This run uses the ASAP7 PDK with modified .lib files. The gates' delay, capacitance and power values were changed, so the results differ from those of the original ASAP7. The other PDK files (.lef, .gds, wire RC) are unchanged.

==> config.mk <==
export PLATFORM = asap7
export DESIGN_NAME = rtc_clock_alarm
export DESIGN_NICKNAME = d
export VERILOG_FILES = /design/src/rtl/rtc_clock_alarm.sv
export SDC_FILE = /design/constraint.sdc
export NUM_CORES = 1
export LEC_CHECK = 0
export ABC_AREA = 1
export BC_NLDM_LIB_FILES = /design/modified/asap7sc7p5t_AO_RVT_FF_nldm_211120.lib /design/modified/asap7sc7p5t_INVBUF_RVT_FF_nldm_220122.lib /design/modified/asap7sc7p5t_OA_RVT_FF_nldm_211120.lib /design/modified/asap7sc7p5t_SIMPLE_RVT_FF_nldm_211120.lib /design/modified/asap7sc7p5t_SEQ_RVT_FF_nldm_220123.lib
export BUFFER_PORTS_ARGS = -buffer_cell BUFx2_ASAP7_75t_R
export CELL_PAD_IN_SITES_DETAIL_PLACEMENT = 1
export CELL_PAD_IN_SITES_GLOBAL_PLACEMENT = 1
export CORE_MARGIN = 3
export CORE_UTILIZATION = 44
export CORNER = BC
export CTS_BUF_LIST = BUFx8_ASAP7_75t_R
export CTS_CLUSTER_DIAMETER = 50
export DETAILED_ROUTE_END_ITERATION = 12
export GPL_TIMING_DRIVEN = 1
export PLACE_DENSITY = 0.85
export SYNTH_ARGS = -nofsm -noshare
export SYNTH_HDL_FRONTEND = slang
export SYNTH_SLANG_ARGS = --single-unit
==> constraint.sdc <==
# times in ps, capacitances in fF
create_clock -name i_clk -period 225 [get_ports i_clk]
set_clock_uncertainty 20 [all_clocks]
set_input_delay 33.75 -clock i_clk [delete_from_list [all_inputs] [get_ports i_clk]]
set_output_delay 33.75 -clock i_clk [all_outputs]
set_load 1 [all_outputs]
==> src/rtl/rtc_clock_alarm.sv <==
// Time-of-day counter with prescaler, 12/24-hour BCD display,
// validated preset and a sticky hh:mm alarm.
module rtc_clock_alarm #(
  parameter int DIV = 1
) (
  input  logic       i_clk,
  input  logic       i_rst,
  input  logic       i_ena,
  input  logic       i_mode24,
  input  logic       i_load,
  input  logic [7:0] i_ld_hh,
  input  logic [7:0] i_ld_mm,
  input  logic [7:0] i_ld_ss,
  input  logic       i_alm_wr,
  input  logic [7:0] i_alm_hh,
  input  logic [7:0] i_alm_mm,
  input  logic       i_alm_en,
  input  logic       i_alm_clr,
  output logic       o_pm,
  output logic [7:0] o_hh,
  output logic [7:0] o_mm,
  output logic [7:0] o_ss,
  output logic       o_tick,
  output logic       o_alarm,
  output logic       o_err
);

  localparam int PW = (DIV > 1) ? $clog2(DIV) : 1;
  localparam logic [PW-1:0] PMAX = PW'(DIV - 1);

  logic [PW-1:0] psc;
  logic [5:0]    sec;
  logic [5:0]    min;
  logic [4:0]    hour;
  logic [5:0]    alm_m;
  logic [4:0]    alm_h;
  logic          tick_q;
  logic          alarm_q;
  logic          err_q;

  logic          tick;
  logic          load_ok;
  logic          alm_ok;
  logic          alm_hit;
  logic [5:0]    n_sec;
  logic [5:0]    n_min;
  logic [4:0]    n_hour;
  logic [4:0]    hdisp;

  function automatic logic bcd_ok(
    input logic [7:0] v,
    input logic [7:0] lim
  );
    return (v[7:4] <= 4'd9) && (v[3:0] <= 4'd9) &&
           (v <= lim);
  endfunction

  function automatic logic [6:0] bcd2bin(input logic [7:0] v);
    return ({3'b0, v[7:4]} * 7'd10) + {3'b0, v[3:0]};
  endfunction

  function automatic logic [7:0] bin2bcd(input logic [5:0] v);
    logic [3:0] t;
    logic [5:0] r;
    t = 4'd0;
    r = v;
    if (v >= 6'd50) begin
      t = 4'd5; r = v - 6'd50;
    end else if (v >= 6'd40) begin
      t = 4'd4; r = v - 6'd40;
    end else if (v >= 6'd30) begin
      t = 4'd3; r = v - 6'd30;
    end else if (v >= 6'd20) begin
      t = 4'd2; r = v - 6'd20;
    end else if (v >= 6'd10) begin
      t = 4'd1; r = v - 6'd10;
    end
    return {t, r[3:0]};
  endfunction

  assign tick = i_ena && (psc == PMAX);

  assign load_ok = i_load &&
                   bcd_ok(i_ld_hh, 8'h23) &&
                   bcd_ok(i_ld_mm, 8'h59) &&
                   bcd_ok(i_ld_ss, 8'h59);

  assign alm_ok = i_alm_wr &&
                  bcd_ok(i_alm_hh, 8'h23) &&
                  bcd_ok(i_alm_mm, 8'h59);

  always_comb begin
    n_sec  = sec + 6'd1;
    n_min  = min;
    n_hour = hour;
    if (sec == 6'd59) begin
      n_sec = 6'd0;
      n_min = min + 6'd1;
      if (min == 6'd59) begin
        n_min  = 6'd0;
        n_hour = (hour == 5'd23) ? 5'd0 : hour + 5'd1;
      end
    end
  end

  // Only a counted second can trigger; a load landing on the
  // alarm time is deliberately ignored.
  assign alm_hit = tick && !load_ok && i_alm_en &&
                   (n_sec == 6'd0) &&
                   (n_min == alm_m) &&
                   (n_hour == alm_h);

  always_ff @(posedge i_clk) begin
    if (i_rst) begin
      psc     <= '0;
      sec     <= '0;
      min     <= '0;
      hour    <= '0;
      alm_m   <= '0;
      alm_h   <= '0;
      tick_q  <= 1'b0;
      alarm_q <= 1'b0;
      err_q   <= 1'b0;
    end else begin
      if (load_ok) begin
        psc <= '0;
      end else if (i_ena) begin
        psc <= (psc == PMAX) ? '0 : psc + 1'b1;
      end
      if (load_ok) begin
        sec  <= 6'(bcd2bin(i_ld_ss));
        min  <= 6'(bcd2bin(i_ld_mm));
        hour <= 5'(bcd2bin(i_ld_hh));
      end else if (tick) begin
        sec  <= n_sec;
        min  <= n_min;
        hour <= n_hour;
      end
      if (alm_ok) begin
        alm_m <= 6'(bcd2bin(i_alm_mm));
        alm_h <= 5'(bcd2bin(i_alm_hh));
      end
      tick_q  <= tick && !load_ok;
      alarm_q <= alm_hit || (alarm_q && !i_alm_clr);
      err_q   <= (i_load && !load_ok) ||
                 (i_alm_wr && !alm_ok);
    end
  end

  always_comb begin
    hdisp = hour;
    if (!i_mode24) begin
      unique case (1'b1)
        (hour == 5'd0):  hdisp = 5'd12;
        (hour >= 5'd1 && hour <= 5'd12): hdisp = hour;
        (hour > 5'd12):  hdisp = hour - 5'd12;
      endcase
    end
  end

  assign o_pm    = (hour >= 5'd12);
  assign o_hh    = bin2bcd({1'b0, hdisp});
  assign o_mm    = bin2bcd(min);
  assign o_ss    = bin2bcd(sec);
  assign o_tick  = tick_q;
  assign o_alarm = alarm_q;
  assign o_err   = err_q;

endmodule

==> asap7_excerpts/config.mk <==
# From asap7/config.mk (excerpt)
# A value set with ?= is a default, which the design's own settings replace.
export DONT_USE_CELLS          = *x1p*_ASAP7* *xp*_ASAP7*
export DONT_USE_CELLS          += SDF* ICG*
export MIN_ROUTING_LAYER       ?= M2
export MIN_CLK_ROUTING_LAYER   ?= M4
export MAX_ROUTING_LAYER       ?= M7
==> asap7_excerpts/tech.lef <==
# From asap7/lef/asap7_tech_1x_201209.lef (excerpt)
LAYER M1
  TYPE ROUTING ;
  DIRECTION VERTICAL ;
  PITCH 0.036 ;
  WIDTH 0.018 ;
END M1
LAYER M2
  TYPE ROUTING ;
  DIRECTION HORIZONTAL ;
  WIDTH 0.018 ;
  PITCH 0.045 0.036 ;
END M2
LAYER M3
  TYPE ROUTING ;
  DIRECTION VERTICAL ;
  PITCH 0.036 ;
  WIDTH 0.018 ;
END M3
LAYER M4
  TYPE ROUTING ;
  DIRECTION HORIZONTAL ;
  PITCH 0.048 ;
  WIDTH 0.024 ;
END M4
LAYER M5
  TYPE ROUTING ;
  DIRECTION VERTICAL ;
  PITCH 0.048 ;
  WIDTH 0.024 ;
END M5
LAYER M6
  TYPE ROUTING ;
  DIRECTION HORIZONTAL ;
  PITCH 0.064 ;
  WIDTH 0.032 ;
END M6
LAYER M7
  TYPE ROUTING ;
  DIRECTION VERTICAL ;
  PITCH 0.064 ;
  WIDTH 0.032 ;
  TYPE ROUTING ;
  DIRECTION VERTICAL ;
END M7
# From asap7/lef/asap7sc7p5t_28_R_1x_220121a.lef (excerpt)
SITE asap7sc7p5t
  CLASS CORE ;
  SIZE 0.054 BY 0.270 ;
END asap7sc7p5t
==> asap7_excerpts/setRC.tcl <==
# From asap7/setRC.tcl (excerpt)
# kohm/um and fF/um, for estimates until the routed wires are extracted.
set_layer_rc -layer M2 -resistance 4.62311E-02 -capacitance 1.84542E-01
set_layer_rc -layer M3 -resistance 3.63251E-02 -capacitance 1.53955E-01
set_layer_rc -layer M4 -resistance 2.03083E-02 -capacitance 1.89434E-01
set_layer_rc -layer M5 -resistance 1.93005E-02 -capacitance 1.71593E-01
set_layer_rc -layer M6 -resistance 1.18619E-02 -capacitance 1.76146E-01
set_layer_rc -layer M7 -resistance 1.25311E-02 -capacitance 1.47030E-01
set_wire_rc -signal -resistance 3.23151E-02 -capacitance 1.73323E-01
set_wire_rc -clock -resistance 5.13971E-02 -capacitance 1.44549E-01
==> asap7_excerpts/modified/cells.lib <==
/* modified .lib: these are not the original PDK's values */
/* An excerpt, not the whole library; the values are the modified ones that the flow read. It holds,
   for a selection of cell families, the type with the most total area after synthesis of the first
   run. It also covers part of the worst setup path after layout of the first run. Some of that
   path's arcs have their delay table, with only the index points near the path's slews and loads.
   The other tables are samples, cut to their first index points. All files have the units and
   conditions of the first. Other cells, attributes and tables are omitted. */
/* /design/modified/asap7sc7p5t_AO_RVT_FF_nldm_211120.lib (modified) */
library (asap7sc7p5t_AO_RVT_FF_nldm_211120) {
  delay_model : table_lookup;
  capacitive_load_unit (1,ff);
  leakage_power_unit : "1pW";
  time_unit : "1ps";
  voltage_unit : "1V";
  nom_voltage : 0.77;
  lu_table_template (delay_template_7x7_x1) {
    variable_1 : input_net_transition;
    variable_2 : total_output_net_capacitance;
  }
  cell (AO21x1_ASAP7_75t_R) {
    area : 0.08748;
    leakage_power () {
      value : 85.2957;
    }
    pin (Y) {
      direction : output;
      function : "(A1 * A2) + (B)";
      max_capacitance : 46.08;
      timing () {
        related_pin : "A1";
        timing_sense : positive_unate;
        timing_type : combinational;
        cell_rise (delay_template_7x7_x1) {
          index_1 ("5, 10, 20");
          index_2 ("1.44, 2.88");
          values ( \
            "12.3893, 15.8454", \
            "13.1372, 16.5888", \
            "14.4056, 17.8939" \
          );
        }
      }
    }
    pin (A1) {
      direction : input;
      capacitance : 0.79361;
      rise_capacitance : 0.79361;
      fall_capacitance : 0.782844;
    }
    pin (A2) {
      direction : input;
      capacitance : 0.811741;
      rise_capacitance : 0.811741;
      fall_capacitance : 0.811521;
    }
    pin (B) {
      direction : input;
      capacitance : 0.812113;
      rise_capacitance : 0.802327;
      fall_capacitance : 0.812113;
    }
  }
}
/* /design/modified/asap7sc7p5t_INVBUF_RVT_FF_nldm_220122.lib (modified) */
library (asap7sc7p5t_INVBUF_RVT_FF_nldm_211120) {
  lu_table_template (delay_template_7x7_x1) {
    variable_1 : input_net_transition;
    variable_2 : total_output_net_capacitance;
  }
  cell (BUFx2_ASAP7_75t_R) {
    area : 0.0729;
    leakage_power () {
      value : 66.1037;
    }
    pin (Y) {
      direction : output;
      function : "A";
      max_capacitance : 92.16;
    }
    pin (A) {
      direction : input;
      capacitance : 0.784777;
      rise_capacitance : 0.784777;
      fall_capacitance : 0.78432;
    }
  }
  cell (BUFx3_ASAP7_75t_R) {
    area : 0.08748;
    pin (Y) {
      direction : output;
      function : "A";
      max_capacitance : 92.16;
      timing () {
        related_pin : "A";
        timing_sense : positive_unate;
        timing_type : combinational;
        cell_fall (delay_template_7x7_x1) {
          index_1 ("5, 10, 20");
          index_2 ("1.44, 2.88");
          values ( \
            "9.98375, 11.3043", \
            "11.3071, 12.6287", \
            "13.8363, 15.1547" \
          );
        }
      }
    }
    pin (A) {
      direction : input;
      capacitance : 0.943178;
      rise_capacitance : 0.942978;
      fall_capacitance : 0.943178;
    }
  }
  cell (INVx1_ASAP7_75t_R) {
    area : 0.04374;
    leakage_power () {
      value : 20.222;
    }
    pin (Y) {
      direction : output;
      function : "!A";
      max_capacitance : 46.08;
    }
    pin (A) {
      direction : input;
      capacitance : 0.683716;
      rise_capacitance : 0.683678;
      fall_capacitance : 0.683716;
    }
  }
  cell (INVx2_ASAP7_75t_R) {
    area : 0.05832;
    pin (Y) {
      direction : output;
      function : "!A";
      max_capacitance : 92.16;
      timing () {
        related_pin : "A";
        timing_sense : negative_unate;
        timing_type : combinational;
        cell_rise (delay_template_7x7_x1) {
          index_1 ("5, 10");
          index_2 ("1.44, 2.88, 5.76");
          values ( \
            "4.54878, 6.35666, 9.95435", \
            "5.83803, 7.93222, 11.4673" \
          );
        }
      }
    }
    pin (A) {
      direction : input;
      capacitance : 1.32045;
      rise_capacitance : 1.31949;
      fall_capacitance : 1.32045;
    }
  }
}
/* /design/modified/asap7sc7p5t_OA_RVT_FF_nldm_211120.lib (modified) */
library (asap7sc7p5t_OA_RVT_FF_nldm_211120) {
  lu_table_template (delay_template_7x7_x1) {
    variable_1 : input_net_transition;
    variable_2 : total_output_net_capacitance;
  }
  power_lut_template (power_template_7x7_x1) {
    variable_1 : input_transition_time;
    variable_2 : total_output_net_capacitance;
  }
  cell (OA21x2_ASAP7_75t_R) {
    area : 0.10206;
    leakage_power () {
      value : 82.8751;
    }
    pin (Y) {
      direction : output;
      function : "(A1 * B) + (A2 * B)";
      max_capacitance : 92.16;
      timing () {
        related_pin : "A1";
        timing_sense : positive_unate;
        timing_type : combinational;
        cell_rise (delay_template_7x7_x1) {
          index_1 ("5, 10, 20");
          index_2 ("2.88, 5.76, 11.52");
          values ( \
            "14.1166, 17.4842, 23.6119", \
            "15.2525, 18.6174, 24.7466", \
            "17.409, 20.7671, 26.8989" \
          );
        }
      }
      internal_power () {
        related_pin : "B";
        when : "(!A1 * A2)";
        rise_power (power_template_7x7_x1) {
          index_1 ("5, 10");
          index_2 ("1.44, 2.88, 5.76");
          values ( \
            "0.351549, 0.367818, 0.385947", \
            "0.341996, 0.357186, 0.376278" \
          );
        }
      }
    }
    pin (A1) {
      direction : input;
      capacitance : 0.8657;
      rise_capacitance : 0.854168;
      fall_capacitance : 0.8657;
    }
    pin (A2) {
      direction : input;
      capacitance : 0.907886;
      rise_capacitance : 0.907886;
      fall_capacitance : 0.907789;
    }
    pin (B) {
      direction : input;
      capacitance : 0.890849;
      rise_capacitance : 0.890849;
      fall_capacitance : 0.880953;
    }
  }
}
/* /design/modified/asap7sc7p5t_SIMPLE_RVT_FF_nldm_211120.lib (modified) */
library (asap7sc7p5t_SIMPLE_RVT_FF_nldm_250407) {
  lu_table_template (delay_template_7x7) {
    variable_1 : input_net_transition;
    variable_2 : total_output_net_capacitance;
  }
  power_lut_template (power_template_7x7) {
    variable_1 : input_transition_time;
    variable_2 : total_output_net_capacitance;
  }
  cell (AND2x2_ASAP7_75t_R) {
    area : 0.08748;
    cell_leakage_power : 62.1449;
    leakage_power () {
      value : 62.1449;
    }
    pin (Y) {
      direction : output;
      function : "(A * B)";
      max_capacitance : 92.16;
      timing () {
        related_pin : "A";
        timing_sense : positive_unate;
        timing_type : combinational;
        cell_rise (delay_template_7x7) {
          index_1 ("5, 10, 20");
          index_2 ("1.44, 2.88");
          values ( \
            "10.1153, 11.8473", \
            "10.7904, 12.5208", \
            "11.9954, 13.7349" \
          );
        }
      }
    }
    pin (A) {
      direction : input;
      capacitance : 0.825669;
      rise_capacitance : 0.825669;
      fall_capacitance : 0.809185;
    }
    pin (B) {
      direction : input;
      capacitance : 0.842436;
      rise_capacitance : 0.841163;
      fall_capacitance : 0.842436;
    }
  }
  cell (FAx1_ASAP7_75t_R) {
    area : 0.20412;
    cell_leakage_power : 139.613;
    leakage_power () {
      value : 139.613;
    }
    pin (CON) {
      direction : output;
      function : "(!A * !B) + (!A * !CI) + (!B * !CI)";
      max_capacitance : 46.08;
      timing () {
        related_pin : "A";
        timing_sense : negative_unate;
        timing_type : combinational;
        cell_rise (delay_template_7x7) {
          index_1 ("5, 10");
          index_2 ("0.72, 1.44, 2.88");
          values ( \
            "9.55135, 12.1217, 17.2058", \
            "10.4723, 13.0512, 18.1505" \
          );
        }
      }
    }
    pin (SN) {
      direction : output;
      function : "(A * B * !CI) + (A * !B * CI) + (!A * B * CI) + (!A * !B * !CI)";
      max_capacitance : 46.08;
    }
    pin (A) {
      direction : input;
      capacitance : 3.00362;
      rise_capacitance : 3.00362;
      fall_capacitance : 3.00086;
    }
    pin (B) {
      direction : input;
      capacitance : 3.29571;
      rise_capacitance : 3.2909;
      fall_capacitance : 3.29571;
    }
    pin (CI) {
      direction : input;
      capacitance : 2.4274;
      rise_capacitance : 2.42409;
      fall_capacitance : 2.4274;
    }
  }
  cell (NAND2x1_ASAP7_75t_R) {
    area : 0.08748;
    cell_leakage_power : 69.3717;
    leakage_power () {
      value : 69.3717;
    }
    pin (Y) {
      direction : output;
      function : "(!A) + (!B)";
      max_capacitance : 46.08;
      timing () {
        related_pin : "B";
        timing_sense : negative_unate;
        timing_type : combinational;
        cell_rise (delay_template_7x7) {
          index_1 ("5, 10, 20");
          index_2 ("0.72, 1.44, 2.88, 5.76");
          values ( \
            "4.54762, 6.06783, 8.96236, 14.5727", \
            "5.69683, 7.23896, 10.1398, 15.7895", \
            "7.33373, 9.3732, 12.6033, 18.2634" \
          );
        }
      }
    }
    pin (A) {
      direction : input;
      capacitance : 1.61847;
      rise_capacitance : 1.61847;
      fall_capacitance : 1.56797;
    }
    pin (B) {
      direction : input;
      capacitance : 1.62082;
      rise_capacitance : 1.61841;
      fall_capacitance : 1.62082;
    }
  }
  cell (NOR2x1_ASAP7_75t_R) {
    area : 0.08748;
    cell_leakage_power : 39.4507;
    leakage_power () {
      value : 39.4507;
    }
    pin (Y) {
      direction : output;
      function : "(!A * !B)";
      max_capacitance : 46.08;
      timing () {
        related_pin : "B";
        timing_sense : negative_unate;
        timing_type : combinational;
        cell_fall (delay_template_7x7) {
          index_1 ("5, 10, 20, 40");
          index_2 ("0.72, 1.44, 2.88");
          values ( \
            "4.32344, 5.69098, 8.29575", \
            "5.32031, 6.80424, 9.4344", \
            "6.60772, 8.56987, 11.7077", \
            "8.33715, 10.8877, 15.0055" \
          );
        }
      }
    }
    pin (A) {
      direction : input;
      capacitance : 1.13302;
      rise_capacitance : 1.09486;
      fall_capacitance : 1.13302;
    }
    pin (B) {
      direction : input;
      capacitance : 1.14836;
      rise_capacitance : 1.14836;
      fall_capacitance : 1.14632;
    }
  }
  cell (OR2x2_ASAP7_75t_R) {
    area : 0.08748;
    cell_leakage_power : 59.8074;
    leakage_power () {
      value : 59.8074;
    }
    pin (Y) {
      direction : output;
      function : "(A) + (B)";
      max_capacitance : 92.16;
      timing () {
        related_pin : "A";
        timing_sense : positive_unate;
        timing_type : combinational;
        cell_rise (delay_template_7x7) {
          index_1 ("5, 10, 20");
          index_2 ("1.44, 2.88, 5.76");
          values ( \
            "6.99901, 8.15311, 10.1876", \
            "7.76376, 8.91486, 10.9532", \
            "9.20509, 10.3562, 12.3891" \
          );
        }
      }
    }
    pin (A) {
      direction : input;
      capacitance : 0.62579;
      rise_capacitance : 0.612047;
      fall_capacitance : 0.62579;
    }
    pin (B) {
      direction : input;
      capacitance : 0.623526;
      rise_capacitance : 0.623526;
      fall_capacitance : 0.622903;
    }
  }
  cell (TIELOx1_ASAP7_75t_R) {
    area : 0.04374;
    cell_leakage_power : 1.33714;
    leakage_power () {
      value : 1.33714;
    }
    pin (L) {
      direction : output;
      function : "0";
    }
  }
  cell (XOR2x2_ASAP7_75t_R) {
    area : 0.16038;
    cell_leakage_power : 78.86;
    leakage_power () {
      value : 78.86;
    }
    pin (Y) {
      direction : output;
      function : "(A * !B) + (!A * B)";
      max_capacitance : 92.16;
      timing () {
        related_pin : "A";
        timing_sense : non_unate;
        timing_type : combinational;
        cell_rise (delay_template_7x7) {
          index_1 ("5, 10, 20, 40");
          index_2 ("1.44, 2.88");
          values ( \
            "16.4296, 18.2684", \
            "17.4733, 19.315", \
            "19.2883, 21.1315", \
            "21.972, 23.8007" \
          );
        }
      }
      internal_power () {
        related_pin : "B";
        rise_power (power_template_7x7) {
          index_1 ("5, 10");
          index_2 ("1.44, 2.88");
          values ( \
            "2.1397, 2.16205", \
            "2.11944, 2.1463" \
          );
        }
      }
    }
    pin (A) {
      direction : input;
      capacitance : 1.44395;
      rise_capacitance : 1.33214;
      fall_capacitance : 1.44395;
    }
    pin (B) {
      direction : input;
      capacitance : 1.56852;
      rise_capacitance : 1.56852;
      fall_capacitance : 1.55904;
    }
  }
}
/* /design/modified/asap7sc7p5t_SEQ_RVT_FF_nldm_220123.lib (modified) */
library (asap7sc7p5t_SEQ_RVT_FF_nldm_220123) {
  lu_table_template (delay_template_7x7) {
    variable_1 : input_net_transition;
    variable_2 : total_output_net_capacitance;
  }
  power_lut_template (passive_power_template_7x1) {
    variable_1 : input_transition_time;
  }
  cell (DFFHQNx1_ASAP7_75t_R) {
    area : 0.2916;
    leakage_power () {
      value : 131.107;
    }
    pin (QN) {
      direction : output;
      function : "IQN";
      max_capacitance : 46.08;
      timing () {
        related_pin : "CLK";
        timing_sense : non_unate;
        timing_type : rising_edge;
        cell_rise (delay_template_7x7) {
          index_1 ("5, 10");
          index_2 ("1.44, 2.88, 5.76, 11.52");
          values ( \
            "21.8809, 25.0944, 30.4732, 39.8886", \
            "22.7854, 26.0026, 31.3935, 40.8166" \
          );
        }
      }
    }
    pin (CLK) {
      direction : input;
      capacitance : 0.51679;
      rise_capacitance : 0.512275;
      fall_capacitance : 0.51679;
      internal_power () {
        when : "(!D * !QN)";
        fall_power (passive_power_template_7x1) {
          index_1 ("5, 10, 20");
          values ( \
            "0.759136, 0.753008, 0.747554" \
          );
        }
      }
    }
    pin (D) {
      direction : input;
      capacitance : 0.615136;
      rise_capacitance : 0.615136;
      fall_capacitance : 0.613063;
    }
    ff (IQN,IQNN) {
      clocked_on : "CLK";
      next_state : "!D";
    }
  }
}
The following results are with the modified .lib, not the original.
== The excerpt's cells in the synthesized netlist of the first run ==
Cells by type
  DFFHQNx1: number 31, area 9.040 um^2
  XOR2x2: number 36, area 5.774 um^2
  OA21x2: number 41, area 4.184 um^2
  NAND2x1: number 42, area 3.674 um^2
  INVx1: number 68, area 2.974 um^2
  NOR2x1: number 34, area 2.974 um^2
  AO21x1: number 27, area 2.362 um^2
  OR2x2: number 27, area 2.362 um^2
  AND2x2: number 25, area 2.187 um^2
  FAx1: number 10, area 2.041 um^2
  BUFx2: number 27, area 1.968 um^2
  BUFx3: number 1, area 0.087 um^2
  INVx2: number 1, area 0.058 um^2
  TIELOx1: number 1, area 0.044 um^2
  other types (20): number 123, area 14.463 um^2
  all cells: number 494, area 54.194 um^2

== Cell delays on the worst setup path of the routed design of the first run ==
Loads are pin plus wire capacitance. Wire resistance can move a delay away from a plain table lookup.
Start of the path
  path kind: flip-flop to output port
  clock arrival at the launching flip-flop: 29.8 ps
Arc by arc
  DFFHQNx1: arc CLK->QN, edge in and out rise->rise, wire delay to the input 0.0 ps, input slew 8.8 ps, fanout 2, load capacitance 3.09 fF, arc delay 26.1 ps
  NOR2x1: arc B->Y, edge in and out rise->fall, wire delay to the input 0.2 ps, input slew 16.2 ps, fanout 1, load capacitance 1.38 fF, arc delay 7.7 ps
  INVx2: arc A->Y, edge in and out fall->rise, wire delay to the input 0.1 ps, input slew 9.2 ps, fanout 3, load capacitance 3.80 fF, arc delay 8.6 ps
  OAI21x1: arc A1->Y, edge in and out rise->fall, wire delay to the input 0.5 ps, input slew 12.9 ps, fanout 1, load capacitance 1.67 fF, arc delay 6.9 ps
  NAND2x1: arc B->Y, edge in and out fall->rise, wire delay to the input 0.1 ps, input slew 13.9 ps, fanout 2, load capacitance 2.60 fF, arc delay 10.4 ps
  XOR2x2: arc A->Y, edge in and out rise->rise, wire delay to the input 0.3 ps, input slew 15.3 ps, fanout 1, load capacitance 0.89 fF, arc delay 17.7 ps
  OA21x2: arc A1->Y, edge in and out rise->rise, wire delay to the input 0.1 ps, input slew 5.2 ps, fanout 4, load capacitance 7.02 fF, arc delay 18.7 ps
  BUFx3: arc A->Y, edge in and out rise->rise, wire delay to the input 0.2 ps, input slew 19.7 ps, fanout 2, load capacitance 1.79 fF, arc delay 13.2 ps
  AO21x1: arc A1->Y, edge in and out rise->rise, wire delay to the input 0.2 ps, input slew 6.0 ps, fanout 1, load capacitance 2.10 fF, arc delay 14.0 ps
  OAI21x1: arc B->Y, edge in and out rise->fall, wire delay to the input 0.2 ps, input slew 13.7 ps, fanout 1, load capacitance 1.06 fF, arc delay 7.1 ps
  BUFx3: arc A->Y, edge in and out fall->fall, wire delay to the input 0.1 ps, input slew 8.4 ps, fanout 1, load capacitance 1.36 fF, arc delay 10.8 ps
End of the path
  arrival time: 173.1 ps
  required time: 171.2 ps
  setup slack: -1.9 ps

The following results are with the modified .lib, not the original.
==> run_results.csv, run 1 <==
group,metric,value,unit
run_status,outcome,"finished, violations left",
run_status,failed_checks,"setup timing",
hold_path,timing.hold.worst.class,"primary input to register",
critical_path,arrival,173,ps
yosys,synth_seq_area_share,0.167,
yosys,synth-seq-cells,31,
drt,dr.pass1.iters,4,
drt,routed_length_per_placed_instance,2.09,um
placed_design,detailed_place_hpwl,1.16,mm
drt,routed-via-count,4255,
clock_tree,clockBufferDepth,2,
floorplanning,dieHeight,17.1,um
timing,unrepaired_setup_endpoints_after_global_routing,"yes",
critical_path,largest_fanout_of_any_net_on_the_critical_path,4,
global_routing,global_route.usage.m3,0.115,
pwr,pwr-share-seq,0.281,
finish,layout_commonest_cell,"BUFx2_ASAP7_75t_R",
yosys,cell_area_after_synthesis,54.2,um2
finish,synthToLayoutAreaGrowth,16.8,%
global_routing,global_route_track_usage_on_m4,0.0256,
placed_design,gp_routability_congestion,0.575,
clock_tree,cts.sink_count,31,
run,cap_viol_max_count,0,
critical_path,worst_setup_path_start_kind,"register",
pwr,power.leakage,34.3,nW
pwr,swShare,0.268,
finish,post_route_cells_drive_above_1_share,0.483,
floorplanning,die_w,17.1,um
global_routing,grt_pass1_vias,4297,
timing,finalSetupViolCount,3,
pwr,net-switching-power,0.000220,W
drt,drt_drc_violations_left,0,
yosys,synth.yosys.warnings,1,
critical_path,endpoint_kind,"primary output",
clock_tree,cts_max_level,2,
yosys,netlist_top_cells_area,"DFFHQNx1_ASAP7_75t_R, XOR2x2_ASAP7_75t_R, OA21x2_ASAP7_75t_R, NAND2x1_ASAP7_75t_R, INVx1_ASAP7_75t_R",
yosys,synthesis.instances,494,
clock_tree,tritoncts,"done",
timing,post-route-worst-setup-slack,-1.85,ps
pwr,intPower,0.000599,W
floorplanning,initial_core_util,0.453,
finish,insertedDiodeCount,0,
global_routing,m2_usage,0.108,
drt,vias_per_cell,6.53,
global_routing,grt_overflow_total,0,
floorplanning,die_area,292,um2
pwr,vdd_ir_drop_max,0.00598,V
timing,finalSetupTns,-4.71,ps
drt,first_iter_violations,110,
pwr,cellPowerDensity,12900,mW/mm2
critical_path,required,171,ps
timing,hold_viol_final,0,
critical_path,worst-setup-path-type,"register to primary output",
global_routing,grt_most_used_layer,"M3",
clock_tree,clockRootBuffer,"BUFx8_ASAP7_75t_R",
global_routing,grt_pass1_wl,2.12,mm
timing,min_period_over_period,1.01,
timing,fin_crit,227,ps
floorplanning,rows,40,
timing,max_freq,4410,MHz
drt,detail_route.wirelength,1.36,mm
clock_tree,worstSkewPairLatency,30,ps
clock_tree,cts_buffers,5,
yosys,netlist.area_leader.share,0.167,
yosys,yosysTopAreaCell,"DFFHQNx1_ASAP7_75t_R",
pwr,share_clk_of_total_power,0.325,
global_routing,grt_max_degree,26,
finish,mostFrequentLayoutCells,"BUFx2_ASAP7_75t_R, INVx1_ASAP7_75t_R, NAND2x1_ASAP7_75t_R, OA21x2_ASAP7_75t_R, XOR2x2_ASAP7_75t_R",
drt,antenna_left,0,
global_routing,track_usage,0.0560,
floorplanning,placeableCoreArea,120,um2
timing,timing_worst_slew_pin_value,78.5,ps
timing,slew-limit-headroom,0.755,
finish,utilization,0.530,
clock_tree,register_clock_pin_slew_on_the_reported_worst_setup_and_hold_paths,9,ps
timing,final-max-slew-violation-count,0,
floorplanning,num_io_pins,76,
yosys,postSynthAreaPerCell,0.110,um2
pwr,comb_power_share,0.394,
finish,finish.net_count,630,
placed_design,port-buffer-count,71,
yosys,synth.distinct_cells,34,
[registers in the layout, summed over array words and instances, names as in the netlist]
signal   flops
alm_h        5
o_tick       1
alm_m        6
hour         5
sec          6
o_err        1
min          6
o_alarm      1
[area by class of cell]
type / count / area [um2]
Timing Repair Buffer: 101 / 7.99
Sequential cell: 31 / 9.17
Multi-Input combinational cell: 359 / 39.4
Fill cell: 933 / 56.2
Tie cell: 4 / 0.175
Tap cell: 80 / 2.33
Clock buffer: 5 / 0.875
Clock inverter: 2 / 0.117
Inverter: 70 / 3.25
[worst max-delay path, cell delays in order (launching register included)]
cell	delay [ps]
DFFHQNx1_ASAP7_75t_R	26
NOR2x1_ASAP7_75t_R	8
INVx2_ASAP7_75t_R	9
OAI21x1_ASAP7_75t_R	7
NAND2x1_ASAP7_75t_R	10
XOR2x2_ASAP7_75t_R	18
OA21x2_ASAP7_75t_R	19
BUFx3_ASAP7_75t_R	13
AO21x1_ASAP7_75t_R	14
OAI21x1_ASAP7_75t_R	7
BUFx3_ASAP7_75t_R	11
[path summary, 6_finish.rpt]
check	from	end	slack (ps)	cells after the start
setup reg to reg	min[5]	o_alarm	14	12
hold / removal	i_ena	o_tick	6	3
hold reg to reg	alm_h[3]	alm_h[3]	15	2
setup / recovery	hour[2]	o_hh[2]	-2	10
[cells in the mapped netlist, drive strengths merged]
| cell | instances |
|---|---|
| AND2 | 25 |
| OR3 | 16 |
| XOR2 | 37 |
| OAI21 | 21 |
| AO221 | 2 |
| TIELO | 1 |
| NOR2 | 38 |
| OAI22 | 8 |
| OR2 | 27 |
| AO22 | 6 |
| AOI211 | 1 |
| FA | 10 |
| OR4 | 10 |
| AO32 | 6 |
| OA21 | 41 |
| AO21 | 27 |
| NOR3 | 1 |
| INV | 70 |
| OR5 | 1 |
| NAND2 | 42 |
| AOI22 | 1 |
| AND3 | 10 |
| AOI21 | 18 |
| BUF | 33 |
| XNOR2 | 6 |
| OA211 | 5 |
| DFFHQN | 31 |
[routing by layer]
metal,wire (um),vias up
M7,0,-
M6,0,0
M5,85,0
M4,150,49
M3,655,191
M2,468,2286
M1,-,1729
[through the flow]
| step | cell area (um2) | hold WS, ps | total power [W] | std cells | setup slack [ps] |
|---|---|---|---|---|---|
| 2_1_floorplan | 54.3 | 6.52 | 0.000477 | 497 | 17.3 |
| 3_3_place_gp | 60.2 | 7.04 | 0.000546 | 628 | 18.7 |
| 3_5_place_dp | 60.2 | 7.73 | 0.000550 | 628 | 17.5 |
| 4_1_cts | 63.0 | 5.80 | 0.000821 | 649 | -4.53 |
| 5_1_grt | 63.3 | 6.10 | 0.000838 | 652 | -8.61 |
| 6_report | 63.3 | 6.29 | 0.000819 | 652 | -1.85 |
[cells by family (layout without fill, tap and decap cells)]
logic type / after synthesis / count (layout) / synth area share
adder cells (fa/ha/maj): 10 / 10 / 0.0377
XOR/XNOR: 43 / 43 / 0.128
flip-flops: 31 / 31 / 0.167
buffers and inverters: 103 / 178 / 0.108
AND/OR/NAND/NOR: 170 / 170 / 0.283
AO/OA/AOI/OAI: 136 / 136 / 0.276
other: 1 / 4 / 0.000807
[power by group through the flow]
stage	logic (W)	registers (W)	clock network (W)
2_1_floorplan	0.000244	0.000233	0
3_3_place_gp	0.000310	0.000236	0
3_5_place_dp	0.000314	0.000236	0
4_1_cts	0.000324	0.000231	0.000267
5_1_grt	0.000334	0.000231	0.000273
6_report	0.000323	0.000230	0.000266
[repair_timing]
action	CTS	global route
hold buffers	2	0
resized for setup	21	6
endpoints found under the setup margin	8	9
pin swaps	6	5
hold endpoints to repair	1	0
setup buffers	12	3
Note: power is estimated with default switching activity, not from simulation.
==> run 2: changes to the inputs <==
--- a/config.mk
+++ b/config.mk
@@ -21,3 +21,4 @@
 export SYNTH_ARGS = -nofsm -noshare
 export SYNTH_HDL_FRONTEND = slang
 export SYNTH_SLANG_ARGS = --single-unit
+export TNS_END_PERCENT = 30
The following results are with the modified .lib, not the original.
==> run 2 against run 1 <==
Net effect:
- the run still ends with setup timing unresolved
- critical path type unchanged
- flip-flop and latch count stayed put
- non-clock buffer count is 5 lower
- global-route usage about the same
==> run_results.csv, run 2 (synthesis results as in run 1) <==
group,metric,value,unit
clock_tree,worstSkewPairLatency,30,ps
drt,vias_per_cell,6.55,
pwr,cellPowerDensity,13000,mW/mm2
critical_path,reg2reg_to,"o_alarm",
pwr,power.leakage,33.7,nW
placed_design,numPlacedInstances,628,
clock_tree,cts_buffers,5,
timing,min_period_over_period,1.01,
global_routing,grt_overflow_total,0,
critical_path,worst-setup-path-type,"register to primary output",
critical_path,cp_cell_sequence,"NOR2x1 > INVx2 > OAI21x1 > NAND2x1 > XOR2x2 > OA21x2 > BUFx3 > AO21x1 > OAI21x1 > BUFx3",
timing,max_freq,4410,MHz
placed_design,gp_routability_congestion,0.575,
critical_path,cp-startpoint,"hour[2]",
finish,finish.net_count,625,
timing,final-max-slew-violation-count,0,
clock_tree,cts_max_level,2,
critical_path,r2r-start,"min[5]",
critical_path,worst_setup_path_start_kind,"register",
timing,unrepaired_setup_endpoints_after_global_routing,"yes",
critical_path,required,171,ps
finish,mostFrequentLayoutCells,"BUFx2_ASAP7_75t_R, INVx1_ASAP7_75t_R, NAND2x1_ASAP7_75t_R, OA21x2_ASAP7_75t_R, XOR2x2_ASAP7_75t_R",
hold_path,timing.hold.worst.class,"primary input to register",
critical_path,arrival,173,ps
timing,post-route-worst-setup-slack,-1.85,ps
pwr,vdd_ir_drop_max,0.00597,V
finish,utilization,0.525,
clock_tree,clockRootBuffer,"BUFx8_ASAP7_75t_R",
critical_path,largest_fanout_of_any_net_on_the_critical_path,4,
floorplanning,rows,40,
critical_path,reg2regPathDepth,14,
placed_design,detailed_place_hpwl,1.16,mm
critical_path,endpoint_kind,"primary output",
timing,hold_viol_final,0,
finish,layout_commonest_cell,"BUFx2_ASAP7_75t_R",
floorplanning,initial_core_util,0.453,
placed_design,port-buffer-count,71,
global_routing,grt_pass1_vias,4264,
clock_tree,tritoncts,"done",
finish,insertedDiodeCount,0,
drt,detail_route.wirelength,1.35,mm
timing,fin_crit,227,ps
timing,timing_worst_slew_pin_value,78.4,ps
run_status,failed_checks,"setup timing",
finish,final_cells,647,
drt,drt_drc_violations_left,0,
floorplanning,die_w,17.1,um
global_routing,track_usage,0.0559,
floorplanning,placeableCoreArea,120,um2
critical_path,worst_setup_path_endpoint,"o_hh[2]",
floorplanning,die_area,292,um2
finish,reg_top3,"alm_m: 6 flops, min: 6 flops, sec: 6 flops",
timing,slew-limit-headroom,0.755,
timing,finalSetupViolCount,3,
critical_path,max_stage_delay,26,ps
global_routing,grt_max_degree,26,
drt,dr.pass1.iters,4,
critical_path,critical-path-slowest-cell,"DFFHQNx1_ASAP7_75t_R",
floorplanning,num_io_pins,76,
clock_tree,clockBufferDepth,2,
global_routing,grt_pass1_wl,2.11,mm
drt,routed_length_per_placed_instance,2.09,um
drt,first_iter_violations,105,
finish,synthToLayoutAreaGrowth,15.9,%
run,cap_viol_max_count,0,
clock_tree,register_clock_pin_slew_on_the_reported_worst_setup_and_hold_paths,9,ps
drt,routed-via-count,4239,
clock_tree,cts.sink_count,31,
drt,antenna_left,0,
finish,post_route_cells_drive_above_1_share,0.480,
run_status,outcome,"finished, violations left",
critical_path,reg2reg_slack,5,ps
floorplanning,dieHeight,17.1,um
## run 2: cell types whose count changed in the layout (fill, tap and decap cells not counted), sizes merged
cell and change:
BUF -5
## run 2: routing by layer
metal | global-route usage | wire length [um]
M6 | 0 | 0
M5 | 0.0224 | 86
M7 | 0 | 0
M2 | 0.108 | 469
M4 | 0.0259 | 148
M3 | 0.115 | 649
## run 2: worst max-delay path, delay by kind of cell, from the launching register on
kind / cells / cell delay (ps)
compound gates: 4 / 47
xor+xnor: 1 / 18
flops: 1 / 26
simple gates: 2 / 18
buf+inv: 3 / 33
## run 2: metrics by stage
stage	setup TNS (ps)	power, W	setup slack, ps	hold slack [ps]	cell area (um2)
CTS	-11.8	0.000819	-4.47	5.80	62.5
finish	-3.98	0.000816	-1.85	6.39	62.8
global placement	0	0.000546	18.7	7.04	60.2
floorplan	0	0.000477	17.3	6.52	54.3
global route	-29.3	0.000835	-8.62	5.95	62.8
detailed placement	0	0.000550	17.5	7.73	60.2
## run 2: final cells by class
| class | count | area (um2) |
|---|---|---|
| fillers | 935 | 56.7 |
| inverters | 70 | 3.27 |
| tie cells | 4 | 0.175 |
| clock inverters | 2 | 0.117 |
| clock buffers | 5 | 0.875 |
| repair buffers | 96 | 7.49 |
| well taps | 80 | 2.33 |
| multi-input cells | 359 | 39.4 |
| flip-flops and latches | 31 | 9.16 |
## run 2: worst min-delay path by stage
stage,cells after the start,endpoint,slack (ps),from
6_report,3,o_tick,6,i_ena
5_1_grt,3,o_tick,6,i_ena
3_3_place_gp,2,o_alarm,7,o_alarm
3_5_place_dp,2,o_alarm,8,o_alarm
4_1_cts,3,o_tick,6,i_ena
2_1_floorplan,2,o_alarm,7,o_alarm
## run 2: what timing repair did
action	4_1_cts	5_1_grt
endpoints found under the hold margin	1	0
endpoints found under the setup margin	8	9
gates cloned	0	0
hold buffers	2	0
setup buffers	8	2
resized for setup	20	8
pin swaps	4	7
## run 2: where the power goes
group / switching [W] / internal (W) / leakage, nW
clock: 0.0000810 / 0.000185 / 0.619
combinational: 0.000131 / 0.000188 / 28.3
sequential: 0.00000701 / 0.000224 / 4.73
total: 0.000219 / 0.000597 / 33.7
